==> src/rtl/pipe_skid_reg.sv <==
// pipe_skid_reg -- two-entry skid buffer between pipeline stages.
//
// Holds up to two entries: a main register that drives out_data, and a
// skid register that catches one extra entry while downstream is busy.
// in_ready and out_valid come straight from the state register, so there
// is no combinational path from out_ready, stall or flush back to in_ready.
//
// Ports:
//   clk        rising-edge clock
//   rst        asynchronous, active-high reset (clears state and storage)
//   flush      discard all held entries; wins over push, pop and stall
//   stall      downstream hold, blocks pop
//   in_valid   upstream offers in_data
//   in_data    upstream payload [DATA_W-1:0]
//   in_ready   block accepts in_data this cycle
//   out_valid  out_data is valid
//   out_data   head payload [DATA_W-1:0] (main register, also when invalid)
//   out_ready  downstream accepts out_data
//   occupancy  entries held, 0..2
module pipe_skid_reg #(
    parameter int DATA_W     = 64,
    parameter bit FLUSH_ZERO = 1'b1
) (
    input  logic              clk,
    input  logic              rst,
    input  logic              flush,
    input  logic              stall,
    input  logic              in_valid,
    input  logic [DATA_W-1:0] in_data,
    output logic              in_ready,
    output logic              out_valid,
    output logic [DATA_W-1:0] out_data,
    input  logic              out_ready,
    output logic [1:0]        occupancy
);

    // Encoding matches the entry count so occupancy is the state itself.
    typedef enum logic [1:0] {
        EMPTY = 2'd0,
        HALF  = 2'd1,
        FULL  = 2'd2
    } state_t;

    state_t            state_p0;
    state_t            state_nxt;
    logic [DATA_W-1:0] main_p0;
    logic [DATA_W-1:0] main_nxt;
    logic [DATA_W-1:0] skid_p0;
    logic [DATA_W-1:0] skid_nxt;
    logic              push;
    logic              pop;

    assign in_ready  = (state_p0 != FULL);
    assign out_valid = (state_p0 != EMPTY);
    assign out_data  = main_p0;
    assign occupancy = state_p0;

    assign push = in_valid & in_ready;
    assign pop  = out_valid & out_ready & ~stall;

    always_comb begin
        state_nxt = state_p0;
        main_nxt  = main_p0;
        skid_nxt  = skid_p0;
        if (flush) begin
            // Flush discards everything, including any entry offered this cycle.
            state_nxt = EMPTY;
            if (FLUSH_ZERO) begin
                main_nxt = '0;
                skid_nxt = '0;
            end
        end else begin
            unique case (state_p0)
                EMPTY: begin
                    if (push) begin
                        main_nxt  = in_data;
                        state_nxt = HALF;
                    end
                end
                HALF: begin
                    if (push && pop) begin
                        main_nxt = in_data;
                    end else if (push) begin
                        skid_nxt  = in_data;
                        state_nxt = FULL;
                    end else if (pop) begin
                        state_nxt = EMPTY;
                    end
                end
                FULL: begin
                    // in_ready is low here, so only a pop can happen.
                    if (pop) begin
                        main_nxt  = skid_p0;
                        state_nxt = HALF;
                    end
                end
                default: begin
                    state_nxt = EMPTY;
                end
            endcase
        end
    end

    // ---- stage p0: state and storage registers ----
    always_ff @(posedge clk or posedge rst) begin
        if (rst) begin
            state_p0 <= EMPTY;
            main_p0  <= '0;
            skid_p0  <= '0;
        end else begin
            state_p0 <= state_nxt;
            main_p0  <= main_nxt;
            skid_p0  <= skid_nxt;
        end
    end

endmodule

==> config.mk <==
export PLATFORM = ihp-sg13g2
export DESIGN_NAME = pipe_skid_reg
export DESIGN_NICKNAME = d
export VERILOG_FILES = /design/src/rtl/pipe_skid_reg.sv
export SDC_FILE = /design/constraint.sdc
export NUM_CORES = 1
export LEC_CHECK = 0
export BUFFER_PORTS_ARGS = -buffer_cell sg13g2_buf_4
export CORE_ASPECT_RATIO = 1.1
export CORE_MARGIN = 25
export CORE_UTILIZATION = 40
export CTS_CLUSTER_DIAMETER = 30
export DETAILED_ROUTE_END_ITERATION = 10
export PLACE_DENSITY = 0.7
export SLEW_MARGIN = 5
export SYNTH_ARGS = -nofsm -noshare
export SYNTH_HDL_FRONTEND = slang
export SYNTH_SLANG_ARGS = --single-unit
==> constraint.sdc <==
create_clock -name clk -period 4.7 [get_ports clk]
set_input_delay 0.94 -clock clk [delete_from_list [all_inputs] [get_ports clk]]
set_output_delay 0.94 -clock clk [all_outputs]
set_load 0.01 [all_outputs]
## Word level (Yosys, flattened, before mapping)

Index checks and enable logic that the tools add are counted.

- Latch bits: 0
- Memories kept: 0
- Output and inout bits: 68
- Memory bits (writable): 0
- Register bits after elaboration: 130
- ROM bits: 0

- $mul: 0
- Bitwise logic cells: 4
- Add/subtract/negate cells: 0
- Mux-type cells: 15
- Reductions and logical operators: 9
- Magnitude comparators: 0
- Shift operators: 0
- Eq/ne operators: 9
- Div/mod/pow operators: 0

Operator list:

| kind | count |
|---|---|
| 2-to-1 mux 64 bit | 7 |
| case mux 64 bit (3 select lines) | 1 |
| 2-to-1 mux 2 bit | 6 |
| inequality test 3 bit, second input constant | 4 |
| AND reduction 4 bit | 2 |
| case mux 2 bit (3 select lines) | 1 |
| nonzero test 2 bit | 3 |
| inequality test 2 bit, second input constant | 2 |
| inequality test 4 bit, second input constant | 1 |
| nonzero test 4 bit | 1 |
| bitwise AND 1 bit | 3 |
| AND reduction 3 bit | 1 |
| equality test 2 x 1 -> 1 bit, second input constant | 1 |
| equality test 2 bit, second input constant | 1 |
| zero test 2 bit | 1 |
| logical AND 1 bit | 1 |
| NOT 1 bit | 1 |

## Logic depth before layout (Yosys ltp)

Gate-level depths: netlist of run 1.

- Word-level depth: 8
- Gate-level depth with buffers: 8

## Worst setup path after synthesis of run 1

No wires, ideal clock.

- Path type: input to register
- Start point: in in_valid
- End point: reg main_p0[0], in the netlist out_data[0]
- Slack: 3.032 ns
- Stages on the path: 6
- Setup time: 0.122 ns
- Data arrival time: 1.546 ns
- Required time: 4.578 ns
- Buffers on the path: 2
- Cells stage by stage: nor2b_2 a22oi_1 nand2_2 buf_16 buf_16 mux2_1

- Word-level cells in the longest chain between the ends: 4

Ends and longest elaborated chain:

| what | RTL line | RTL |
|---|---|---|
| start: declaration | 28 | `input logic in_valid,` |
| bitwise AND 1 bit (*) | 58 | `assign push = in_valid & in_ready;` |
| logical AND 1 bit | 81 | `if (push && pop) begin` |
| inequality test 3 bit (no line) | n/a |  |
| AND reduction 4 bit (no line) (*) | n/a |  |
| end signal: assignment | 112 | `main_p0 <= main_nxt;` |
| end: declaration | 46 | `logic [DATA_W-1:0] main_p0;` |

Mark *: on every way between the ends. The rest lies on a longest branch, timed or not.
A chain may end at the register's enable or synchronous reset.

## Final worst setup path of run 1

- Start point: in out_ready
- End point: reg main_p0[49], in the netlist out_data[49]

- Word-level cells in the longest chain between the ends: 5

Ends and longest elaborated chain:

| what | RTL line | RTL |
|---|---|---|
| start: declaration | 33 | `input logic out_ready,` |
| bitwise AND 1 bit (*) (2 in series) | 59 | `assign pop = out_valid & out_ready & ~stall;` |
| logical AND 1 bit | 81 |  |
| inequality test 3 bit (no line) | n/a |  |
| AND reduction 4 bit (no line) (*) | n/a |  |

Marked as above.

==> summary.md, run 1 <==
| Metric | Value |
|---|---|
| Outcome | finished with violations |
| Violated checks | max-fanout violations |
| Synth top area share | 0.551 |
| Hold Crit Class | reg -> reg |
| Max Fanout on Critical Path | 8 |
| Commonest non-fill, non-tap cell in the layout | nand2_1 |
| Max frequency | roughly 480 MHz |
| Sw power | 0.557 mW |
| 1st-iter DRT viols | about 270 |
| Distinct cells, synth | 22 |
| Worst vdd ir | roughly 9000 uV |
| DRT Wirelength | 24.6 mm |
| Placed cell count | roughly 830 |
| Leakage | between 900 and 1000 nW |
| Pwr per Cell Area | around 220 nW/um^2 |
| ANT cells | 0 |
| Hold Violations, Final | 0 |
| Max clock buf depth | 3 |
| Required time worst endpoint | a little under 5 ns |
| Fin. max-slew vios | 0 |
| RSZ-0062 raised after global routing | no |
| Syn Inst Count | around 650 |
| Yosys synthesis warning count | 1 |
| Clock latency on the worst-skew pair | about 0.37 ns |
| Sum of negative setup slack | 0 ns |
| Rel. slew slack | 0.903 |
| Largest net degree at the start of global routing | 17 |
| Total Routing Usage GR | 0.0686 |
| Hold buffer count at cts | 0 |
| Vias/cell | around 5.9 |
| Area leader, netlist | dfrbpq_1 |
| Power Internal | around 2.7 mW |
| Startpoint types | primary input |
| Most frequent cells in the layout | 256 x nand2_1, 137 x buf_4, 131 x a21oi_1 |
| Syn Area/Cell | between 15 and 20 sq um |
| Die ar. | just under 50000 sq um |
| Post-route ant nets | 0 |
| Worst-margin pin slew | 0.244 ns |
| Clock share of power | 0.428 |
| Worst R2R Setup Slack | 2.93 ns |
| Initial Utilization | 0.412 |
| Final Setup Violations | 0 |
| Post-DP HPWL | just under 20 mm |
| Root buffer cell | buf_8 |
| Reg clk slew, reported paths | about 0.020 ns |
| Syn_nets | 719 |
| H-tree Lvls | 5 |
| Share of cells above drive strength 1 | 0.217 |
| Cell Rows | 46 |
| Via count | 5129 |
| Register area share after synthesis | 0.551 |
| Residual DRC | 0 |
| Port bufs | 137 |
| TritonCTS clock tree | built |
| DIE WIDTH | around 210 um |
| Sw Share | 0.169 |
| Resize count post-CTS | 0 |
| RD Place Congestion | roughly 0.52 |
| WL/cell | roughly 28 um |
| Die Height | 228 um |
| Layout Skew | 0.0132 ns |
| Maxcap violations | 0 |
| Mapped Area | roughly 12000 sq um |
| Flop pwr share | 0.490 |
| Max-fanout violation count | 1 |
| Ports | between 100 and 150 |
| Final #Nets | roughly 950 |
| Crit share post-route | 0.444 |
| Vias in the first global route | around 5400 |
| GRT overflow | 0 |
| Layout Cells excl Fill | a little under 900 |
| Initial antenna violation count | 0 |
| 1st-pass router iterations | 4 |
| Taps Inserted | 0 |
| Crit path DAT | about 2.3 ns |
| WS Path Type | in -> reg |
| Synth Register Bits | 130 |
| First-pass GRT wire length | approximately 38 mm |
| Area delta synth->final | 28.7% |
| Comb pwr share | 0.082 |
| Post-CTS setup buffer count | 0 |
| Core ar. | approximately 28000 sq um |
| Clock sinks | 130 |
| Num CTS Buffers | just under 50 |
| Crit path time final | 2.09 ns |
| Area contributors post-synth | dfrbpq_1 55%, nand2_1 16%, a21oi_1 10%, mux2_1 10%, buf_16 2.7% |
| CP endpoint kind | flip-flop |
[state kept, by name (all words and copies together), names as in the netlist]
name	count
out_data	64
skid_p0	64
occupancy	2
[cell type report]
cell class                      instances  area, sq um
Fill cell                            1543        13200
Sequential cell                       130         6370
Multi-Input combinational cell        464         4340
Timing Repair Buffer                  227         2640
Clock buffer                           49         1500
Inverter                                4         23.6
Clock inverter                          2         10.9
[metrics by stage]
stage               hold WS (ns)   util  total power, mW  cell area (sq um)  worst slack (ns)
global route               0.309  0.531             3.41              14900              2.53
CTS                        0.296  0.531             3.33              14900              2.63
floorplan                  0.275      -             1.79              11600              1.33
global placement           0.285  0.477             1.90              13400              2.29
detailed placement         0.290  0.477             1.90              13400              2.24
finish                     0.294  0.531             3.30              14900              2.61
[power by group through the flow]
stage / logic, mW / registers [mW] / clock network (mW)
final: 0.271 / 1.62 / 1.41
after global routing: 0.297 / 1.62 / 1.49
after CTS: 0.276 / 1.62 / 1.43
after detailed placement: 0.274 / 1.63 / 0
after global placement: 0.272 / 1.63 / 0
after floorplan: 0.145 / 1.64 / 0
[worst max-delay path, stage by stage]
cell and delay, ns:
buf_4 0.07, nor2b_2 0.16, a22oi_1 0.13, nand2_2 0.09, buf_1 0.21, buf_1 0.26
buf_1 0.26, mux2_1 0.21
[layer usage]
| metal | track usage | vias to the layer above | wire length, um |
|---|---|---|---|
| Metal3 | 0.103 | 77 | 10300 |
| Metal5 | 0 | - | 0 |
| Metal2 | 0.180 | 2344 | 13800 |
| Metal4 | 0 | 0 | 470 |
| Metal1 | - | 2708 | - |
[Yosys cell counts]
master	number
nand2_2	1
mux2_1	64
inv_1	3
buf_1	11
inv_2	1
buf_8	3
buf_16	7
and3_1	1
a21oi_1	131
buf_2	13
nor3_1	2
or2_1	1
nor2b_2	2
nand2b_1	1
buf_4	17
nor2b_1	1
and2_1	1
nand2_1	256
nand3_1	1
a22oi_1	1
o21ai_1	1
dfrbpq_1	130
[cells by family after synthesis]
kind of cell | count (synthesis) | synth area share
AOI/OAI and AO/OA | 133 | 0.104
buffers and inverters | 55 | 0.0741
muxes | 64 | 0.100
DFF | 130 | 0.551
and+or+nand+nor | 267 | 0.170
[final timing paths]
check                      depth (start not counted)           end          from
setup / recovery                                   8  out_data[49]     out_ready
hold / removal                                     2    skid_p0[1]    skid_p0[1]
setup reg to reg                                   7  out_data[49]  occupancy[1]
hold reg to reg                                    2    skid_p0[1]    skid_p0[1]
max in group asynchronous                          6   skid_p0[56]           rst
min in group asynchronous                          2   skid_p0[11]           rst
Power figures use the tool's default switching activity.
==> run 2, diff against run 1 <==
--- a/config.mk
+++ b/config.mk
@@ -11,7 +11,7 @@
 export CORE_UTILIZATION = 40
 export CTS_CLUSTER_DIAMETER = 30
 export DETAILED_ROUTE_END_ITERATION = 10
-export PLACE_DENSITY = 0.7
+export PLACE_DENSITY = 0.72
 export SLEW_MARGIN = 5
 export SYNTH_ARGS = -nofsm -noshare
 export SYNTH_HDL_FRONTEND = slang
==> constraint.sdc (replaced) <==
create_clock -name clk -period 1.7 [get_ports clk]
set_input_delay 0.34 -clock clk [delete_from_list [all_inputs] [get_ports clk]]
set_output_delay 0.34 -clock clk [all_outputs]
set_load 0.01 [all_outputs]
==> run 2 against run 1 <==
Against the previous run: the run still ends with max-fanout violations unresolved; worst setup slack worse by 2.4 ns; clock-buffer cell count unchanged; die area unchanged; clock power rose to 2.8 times the previous value; combinational power rose to 2.8 times the previous value; global-route usage down 0.062 points; sequential power rose to 2.8 times the previous value; highest routed layer unchanged.
==> summary.md, run 2 (synthesis results as in run 1) <==
| Metric | Value |
|---|---|
| Pwr per Cell Area | 609 nW/um^2 (+170%) |
| Metal4 GRT Util | 0 (unchanged) |
| Via count | 5030 (-1.9%) |
| Layout Skew | 0.00546 ns (-0.00770 ns) |
| Fin. max-slew vios | 0 (unchanged) |
| Hold Violations, Final | 0 (unchanged) |
| Clock latency on the worst-skew pair | 0.37 ns (about the same) |
| Max frequency | 671 MHz |
| Vias in the first global route | 5454 (+0.70%) |
| Final Setup Violations | 0 (unchanged) |
| Startpoint types | flip-flop |
| Clock sinks | 130 (unchanged) |
| Metal3 Track Usage GR | 0.106 (+0.00347) |
| Total Power | 9.13 mW (+180%) |
| WL/cell | 27.3 um (-2.8%) |
| Final #Nets | 950 (+0.42%) |
| Vias/cell | 5.72 (-2.4%) |
| TritonCTS clock tree | built |
| Worst R2R End | out_data[10] |
| Worst-margin pin slew | 0.240 ns (-0.00388 ns) |
| Initial Utilization | 0.412 (unchanged) |
| H-tree Lvls | 5 (unchanged) |
| GRT overflow | 0 (unchanged) |
| Hold_sp | in_data[36] |
| Worst R2R Start | occupancy[1] |
| Post-DP HPWL | 18.7 mm (-2.6%) |
| Wire length on Metal4 | 113 um (-76%) |
| Num CTS Buffers | 49 (unchanged) |
| Taps Inserted | 0 (unchanged) |
| Port bufs | 137 (unchanged) |
| Leakage | 925 nW (-1.1%) |
| First-pass GRT wire length | 37.2 mm (-1.2%) |
| Hold buffer count at cts | 0 (unchanged) |
| Hold Crit Class | in -> reg |
| Hold path depth | 3 (+1) |
| Metal3 WL post-DR | 10.5 mm (+2.1%) |
| DIE WIDTH | 212 um (unchanged) |
| Residual DRC | 0 (unchanged) |
| DRT Wirelength | 24.0 mm (-2.4%) |
| Metal2 usage | 0.173 (-0.00730) |
| Violated checks | max-fanout violations |
| Sum of negative setup slack | 0 ns (unchanged) |
| Die ar. | 48400 sq um (unchanged) |
| Layout Cells excl Fill | 880 (+0.46%) |
| Root buffer cell | buf_8 |
| Rel. slew slack | 0.904 (+0.00155) |
| Crit path time final | around 1.5 ns |
| Final Worst Setup Slack | 0.209 ns (-2.40 ns) |
| FF-to-FF path depth | 7 (unchanged) |
| Crit path DAT | 1.15 ns (-1.18 ns) |
| Total Routing Usage GR | 0.0680 (-0.000620) |
| Area delta synth->final | 29.7% |
| Reg clk slew, reported paths | 0.02 ns (about the same) |
| WL Metal2 | 13.3 mm (-3.1%) |
| Max Fanout on Critical Path | 8 (unchanged) |
| Max clock buf depth | 3 (unchanged) |
| RD Place Congestion | 0.530 (+1.8%) |
| Maxcap violations | 0 (unchanged) |
| ANT cells | 0 (unchanged) |
| Cell Rows | 46 (unchanged) |
| Most frequent cells in the layout | 256 x nand2_1, 142 x buf_4, 131 x a21oi_1 |
| Hold Path Sink | skid_p0[36] |
| Core ar. | 28000 sq um (unchanged) |
| Crit share post-route | 0.877 |
| 1st-iter DRT viols | 233 (-12%) |
| Placed cell count | 828 (+0.36%) |
| Max-fanout violation count | 1 (unchanged) |
| 1st-pass router iterations | 4 (unchanged) |
| Dpl ws | 0.183 ns (-2.05 ns) |
| Commonest non-fill, non-tap cell in the layout | nand2_1 |
| Worst R2R Setup Slack | 0.31 ns (-2.62 ns) |
| Die Height | 228 um (unchanged) |
| GRT busiest layer | Metal2 |
| Post-route ant nets | 0 (unchanged) |
| Outcome | finished with violations |
| RSZ-0062 raised after global routing | no |
| Share of cells above drive strength 1 | 0.239 (+0.0217) |
| Ports | 138 (unchanged) |
| Largest net degree at the start of global routing | 17 (unchanged) |
| WS Path Type | reg -> out |
| CP endpoint kind | primary output |
| Worst vdd ir | 19600 uV (+120%) |
| Initial antenna violation count | 0 (unchanged) |
| Required time worst endpoint | 1.36 ns (-3.59 ns) |
==> run 2: cell type report <==
| type | instances | area (sq um) |
|---|---|---|
| clock buffers | 49 | 1500 |
| clock inverters | 2 | 10.9 |
| fillers | 1561 | 13000 |
| inverters | 4 | 25.4 |
| multi-input cells | 464 | 4340 |
| flip-flops and latches | 130 | 6370 |
| repair buffers | 231 | 2750 |
==> run 2: metrics by stage <==
stage	cell area, sq um	util	hold slack (ns)
global route	15000	0.535	0.113
CTS	15000	0.534	0.114
detailed placement	13500	0.480	0.290
floorplan	11600	-	0.275
global placement	13500	0.480	0.286
finish	15000	0.535	0.145
==> run 2: power by group <==
group / switching (mW) / internal, mW
sequential: 0.0744 / 4.40
combinational: 0.339 / 0.417
clock: 1.12 / 2.79
total: 1.53 / 7.60
==> run 2: worst max-delay path by stage <==
| stage | depth (start not counted) | end | start |
|---|---|---|---|
| finish | 5 | in_ready | occupancy[1] |
| floorplan | 1 | occupancy[0] | rst |
| global route | 5 | in_ready | occupancy[1] |
| detailed placement | 7 | out_data[37] | out_ready |
| global placement | 7 | out_data[37] | out_ready |
| CTS | 5 | in_ready | occupancy[1] |
==> run 2: layer usage <==
metal | up-vias | share of wire
Metal1 | 2717 | -
Metal2 | 2283 | 0.56
Metal3 | 30 | 0.44
Metal4 | 0 | 0.0047
Metal5 | - | 0
==> run 2: critical path, cell delays in order (launching register included) <==
cell,delay [ns]
dfrbpq_1,0.22
nor2b_2,0.14
buf_2,0.11
inv_2,0.08
buf_2,0.13
buf_4,0.10
==> run 2: what timing repair did <==
action,CTS,global route
setup endpoints to repair,1,1
endpoints found under the hold margin,0,0
gates cloned,0,0
setup buffers,0,1
resized for setup,1,1
==> run 3, diff against run 2 <==
--- a/config.mk
+++ b/config.mk
@@ -5,13 +5,12 @@
 export SDC_FILE = /design/constraint.sdc
 export NUM_CORES = 1
 export LEC_CHECK = 0
-export BUFFER_PORTS_ARGS = -buffer_cell sg13g2_buf_4
 export CORE_ASPECT_RATIO = 1.1
-export CORE_MARGIN = 25
 export CORE_UTILIZATION = 40
 export CTS_CLUSTER_DIAMETER = 30
 export DETAILED_ROUTE_END_ITERATION = 10
-export PLACE_DENSITY = 0.72
+export DONT_BUFFER_PORTS = 1
+export PLACE_DENSITY = 0.66
 export SLEW_MARGIN = 5
 export SYNTH_ARGS = -nofsm -noshare
 export SYNTH_HDL_FRONTEND = slang
==> run 3 against run 2 <==
Against the previous run: the flow still finishes with violations (max-fanout violations); hold slack lost 0.11 ns; global-route usage grew 0.46 points; clock power is essentially flat; clock-buffer cell count is the same; total power shrank 3.0%; wire length shrank 4.3%; flip-flop and latch count is the same; sequential power grew 1%; critical path depth is the same; highest routed layer unchanged.
==> summary.md, run 3 (synthesis results as in run 1) <==
| Metric | Value |
|---|---|
| Outcome | finished with violations |
| Violated checks | max-fanout violations |
| Startpoint types | flip-flop |
| Cell Rows | 46 (unchanged) |
| Metal3 Track Usage GR | 0.110 (+0.00417) |
| 1st-pass router iterations | 4 (unchanged) |
| DRT Wirelength | 23.0 mm (-4.3%) |
| Metal2 usage | 0.188 (+0.0151) |
| Commonest non-fill, non-tap cell in the layout | nand2_1 |
| Crit share post-route | 0.898 (+0.0214) |
| Hold Crit Class | in -> reg |
| Residual DRC | 0 (unchanged) |
| FF-to-FF path depth | 7 (unchanged) |
| Register area | 6370 sq um (unchanged) |
| Core ar. | 28100 sq um (+0.30%) |
| Post-route ant nets | 0 (unchanged) |
| Post-CTS setup buffer count | 0 (unchanged) |
| Max clock buf depth | 3 (unchanged) |
| 1st-iter DRT viols | 227 (-2.6%) |
| Initial Utilization | 0.411 (-0.00122) |
| DIE WIDTH | 197 um (-7.1%) |
| Port bufs | 0 (-100%) |
| RSZ-0062 raised after global routing | no |
| Max frequency | 655 MHz (-2.4%) |
| Layout Skew | 0.0261 ns (+0.0207 ns) |
| CP endpoint kind | primary output |
| Worst vdd ir | 15300 uV (-22%) |
| Reg clk slew, reported paths | 0.03 ns (about the same) |
| WS Path Type | reg -> out |
| Worst-margin pin slew | 0.257 ns (+0.0170 ns) |
| Vias/cell | 6.38 (+12%) |
| TritonCTS clock tree | built |
| Share of cells above drive strength 1 | 0.0930 (-0.146) |
| Hold Violations, Final | 0 (unchanged) |
| Max Fanout on Critical Path | 8 (unchanged) |
| Worst R2R End | skid_p0[48] |
| Area occupied by multi-input gates | 4340 sq um (unchanged) |
| Maxcap violations | 0 (unchanged) |
| Area delta synth->final | 13.4% |
| First-pass GRT wire length | 34.8 mm (-6.5%) |
| Leakage | 1030 nW (+11%) |
| CP Launch Point | occupancy[0] |
| Crit path DAT | 1.19 ns (+0.04 ns) |
| CP endpoint | in_ready |
| Metal4 GRT Util | 0.000318 (+0.000318) |
| Sum of negative setup slack | 0 ns (unchanged) |
| Pwr per Cell Area | 676 nW/um^2 (+11%) |
| Final Setup Violations | 0 (unchanged) |
| Taps Inserted | 0 (unchanged) |
| Final #Nets | 812 (-15%) |
| Ports | 138 (unchanged) |
| Most frequent cells in the layout | 256 x nand2_1, 131 x a21oi_1, 130 x dfrbpq_1 |
| Dpl ws | 0.272 ns (+0.0889 ns) |
| Worst R2R Setup Slack | 0.29 ns (-0.02 ns) |
| Rel. slew slack | 0.898 (-0.00677) |
| Root buffer cell | buf_8 |
| Clock sinks | 130 (unchanged) |
| GRT busiest layer | Metal2 |
| H-tree Lvls | 5 (unchanged) |
| Worst R2R Start | occupancy[1] |
| Initial antenna violation count | 0 (unchanged) |
| Required time worst endpoint | 1.36 ns (about the same) |
| Die ar. | 42100 sq um (-13%) |
| Largest net degree at the start of global routing | 132 (+115) |
| Vias in the first global route | 4787 (-12%) |
| Clock latency on the worst-skew pair | 0.38 ns (about the same) |
| Total Routing Usage GR | 0.0725 (+0.00456) |
| WL/cell | 31.0 um (+14%) |
| ANT cells | 0 (unchanged) |
| # fillers | 1602 (+2.6%) |
| Final Worst Setup Slack | 0.173 ns (-0.0363 ns) |
| GRT overflow | 0 (unchanged) |
| Num CTS Buffers | 49 (unchanged) |
| Fin. max-slew vios | 0 (unchanged) |
| Crit path time final | 1.53 ns (+0.0363 ns) |
| Die Height | 213 um (-6.6%) |
| Post-DP HPWL | 17.1 mm (-8.4%) |
| RD Place Congestion | 0.505 (-4.7%) |
| Max-fanout violation count | 1 (unchanged) |
| Via count | 4737 (-5.8%) |
==> run 3: changes by cell type in the layout (fill, tap and decap cells not counted) <==
cell / change
buf_4: -140
buf_1: -12
buf_2: -1
dlygate4sd3_1: +15
==> run 3: worst max-delay path, stage by stage (launching register included) <==
cell and delay (ns):
dfrbpq_1 0.26, nor2b_2 0.12, buf_4 0.15, inv_2 0.07, buf_4 0.10, buf_2 0.13
==> run 3: layout make-up <==
type	instances	share of cell area
Sequential cell	130	0.486
Multi-Input combinational cell	464	0.331
Clock buffer	49	0.115
Timing Repair Buffer	93	0.0657
Inverter	4	0.00194
Clock inverter	2	0.000830
==> run 3: metal layers <==
| layer | up-vias | wire [um] |
|---|---|---|
| Metal5 | - | 0 |
| Metal2 | 2218 | 12700 |
| Metal3 | 82 | 9820 |
| Metal1 | 2437 | - |
| Metal4 | 0 | 413 |
==> run 3: timing repair <==
item	4_1_cts	5_1_grt
setup endpoints to repair	0	1
hold buffers	0	15
endpoints found under the hold margin	0	15
resized for setup	0	2
==> run 3: through the flow <==
step,utilization,hold slack (ns),instances,total power [mW],area (sq um)
3_3_place_gp,0.403,0.285,676,4.95,11300
5_1_grt,0.466,0.000755,742,9.16,13100
3_5_place_dp,0.403,0.291,676,4.97,11300
2_1_floorplan,-,0.275,649,4.92,11600
6_report,0.466,0.0351,742,8.86,13100
4_1_cts,0.457,0.0467,727,8.89,12900
==> run 3: how the worst min path moves through the flow <==
| stage | from | to | slack (ns) | cells past startpoint |
|---|---|---|---|---|
| 3_5_place_dp | skid_p0[27] | skid_p0[27] | 0.29 | 2 |
| 3_3_place_gp | skid_p0[27] | skid_p0[27] | 0.29 | 2 |
| 2_1_floorplan | skid_p0[25] | skid_p0[25] | 0.28 | 2 |
| 4_1_cts | in_data[14] | skid_p0[14] | 0.05 | 2 |
| 6_report | flush | skid_p0[24] | 0.04 | 1 |
| 5_1_grt | in_data[19] | skid_p0[19] | 0.0008 | 2 |
==> run 3: where the power goes <==
group	internal, mW	total (mW)	switching [mW]
registers	4.40	4.52	0.123
clock network	2.79	3.91	1.12
logic	0.212	0.428	0.216
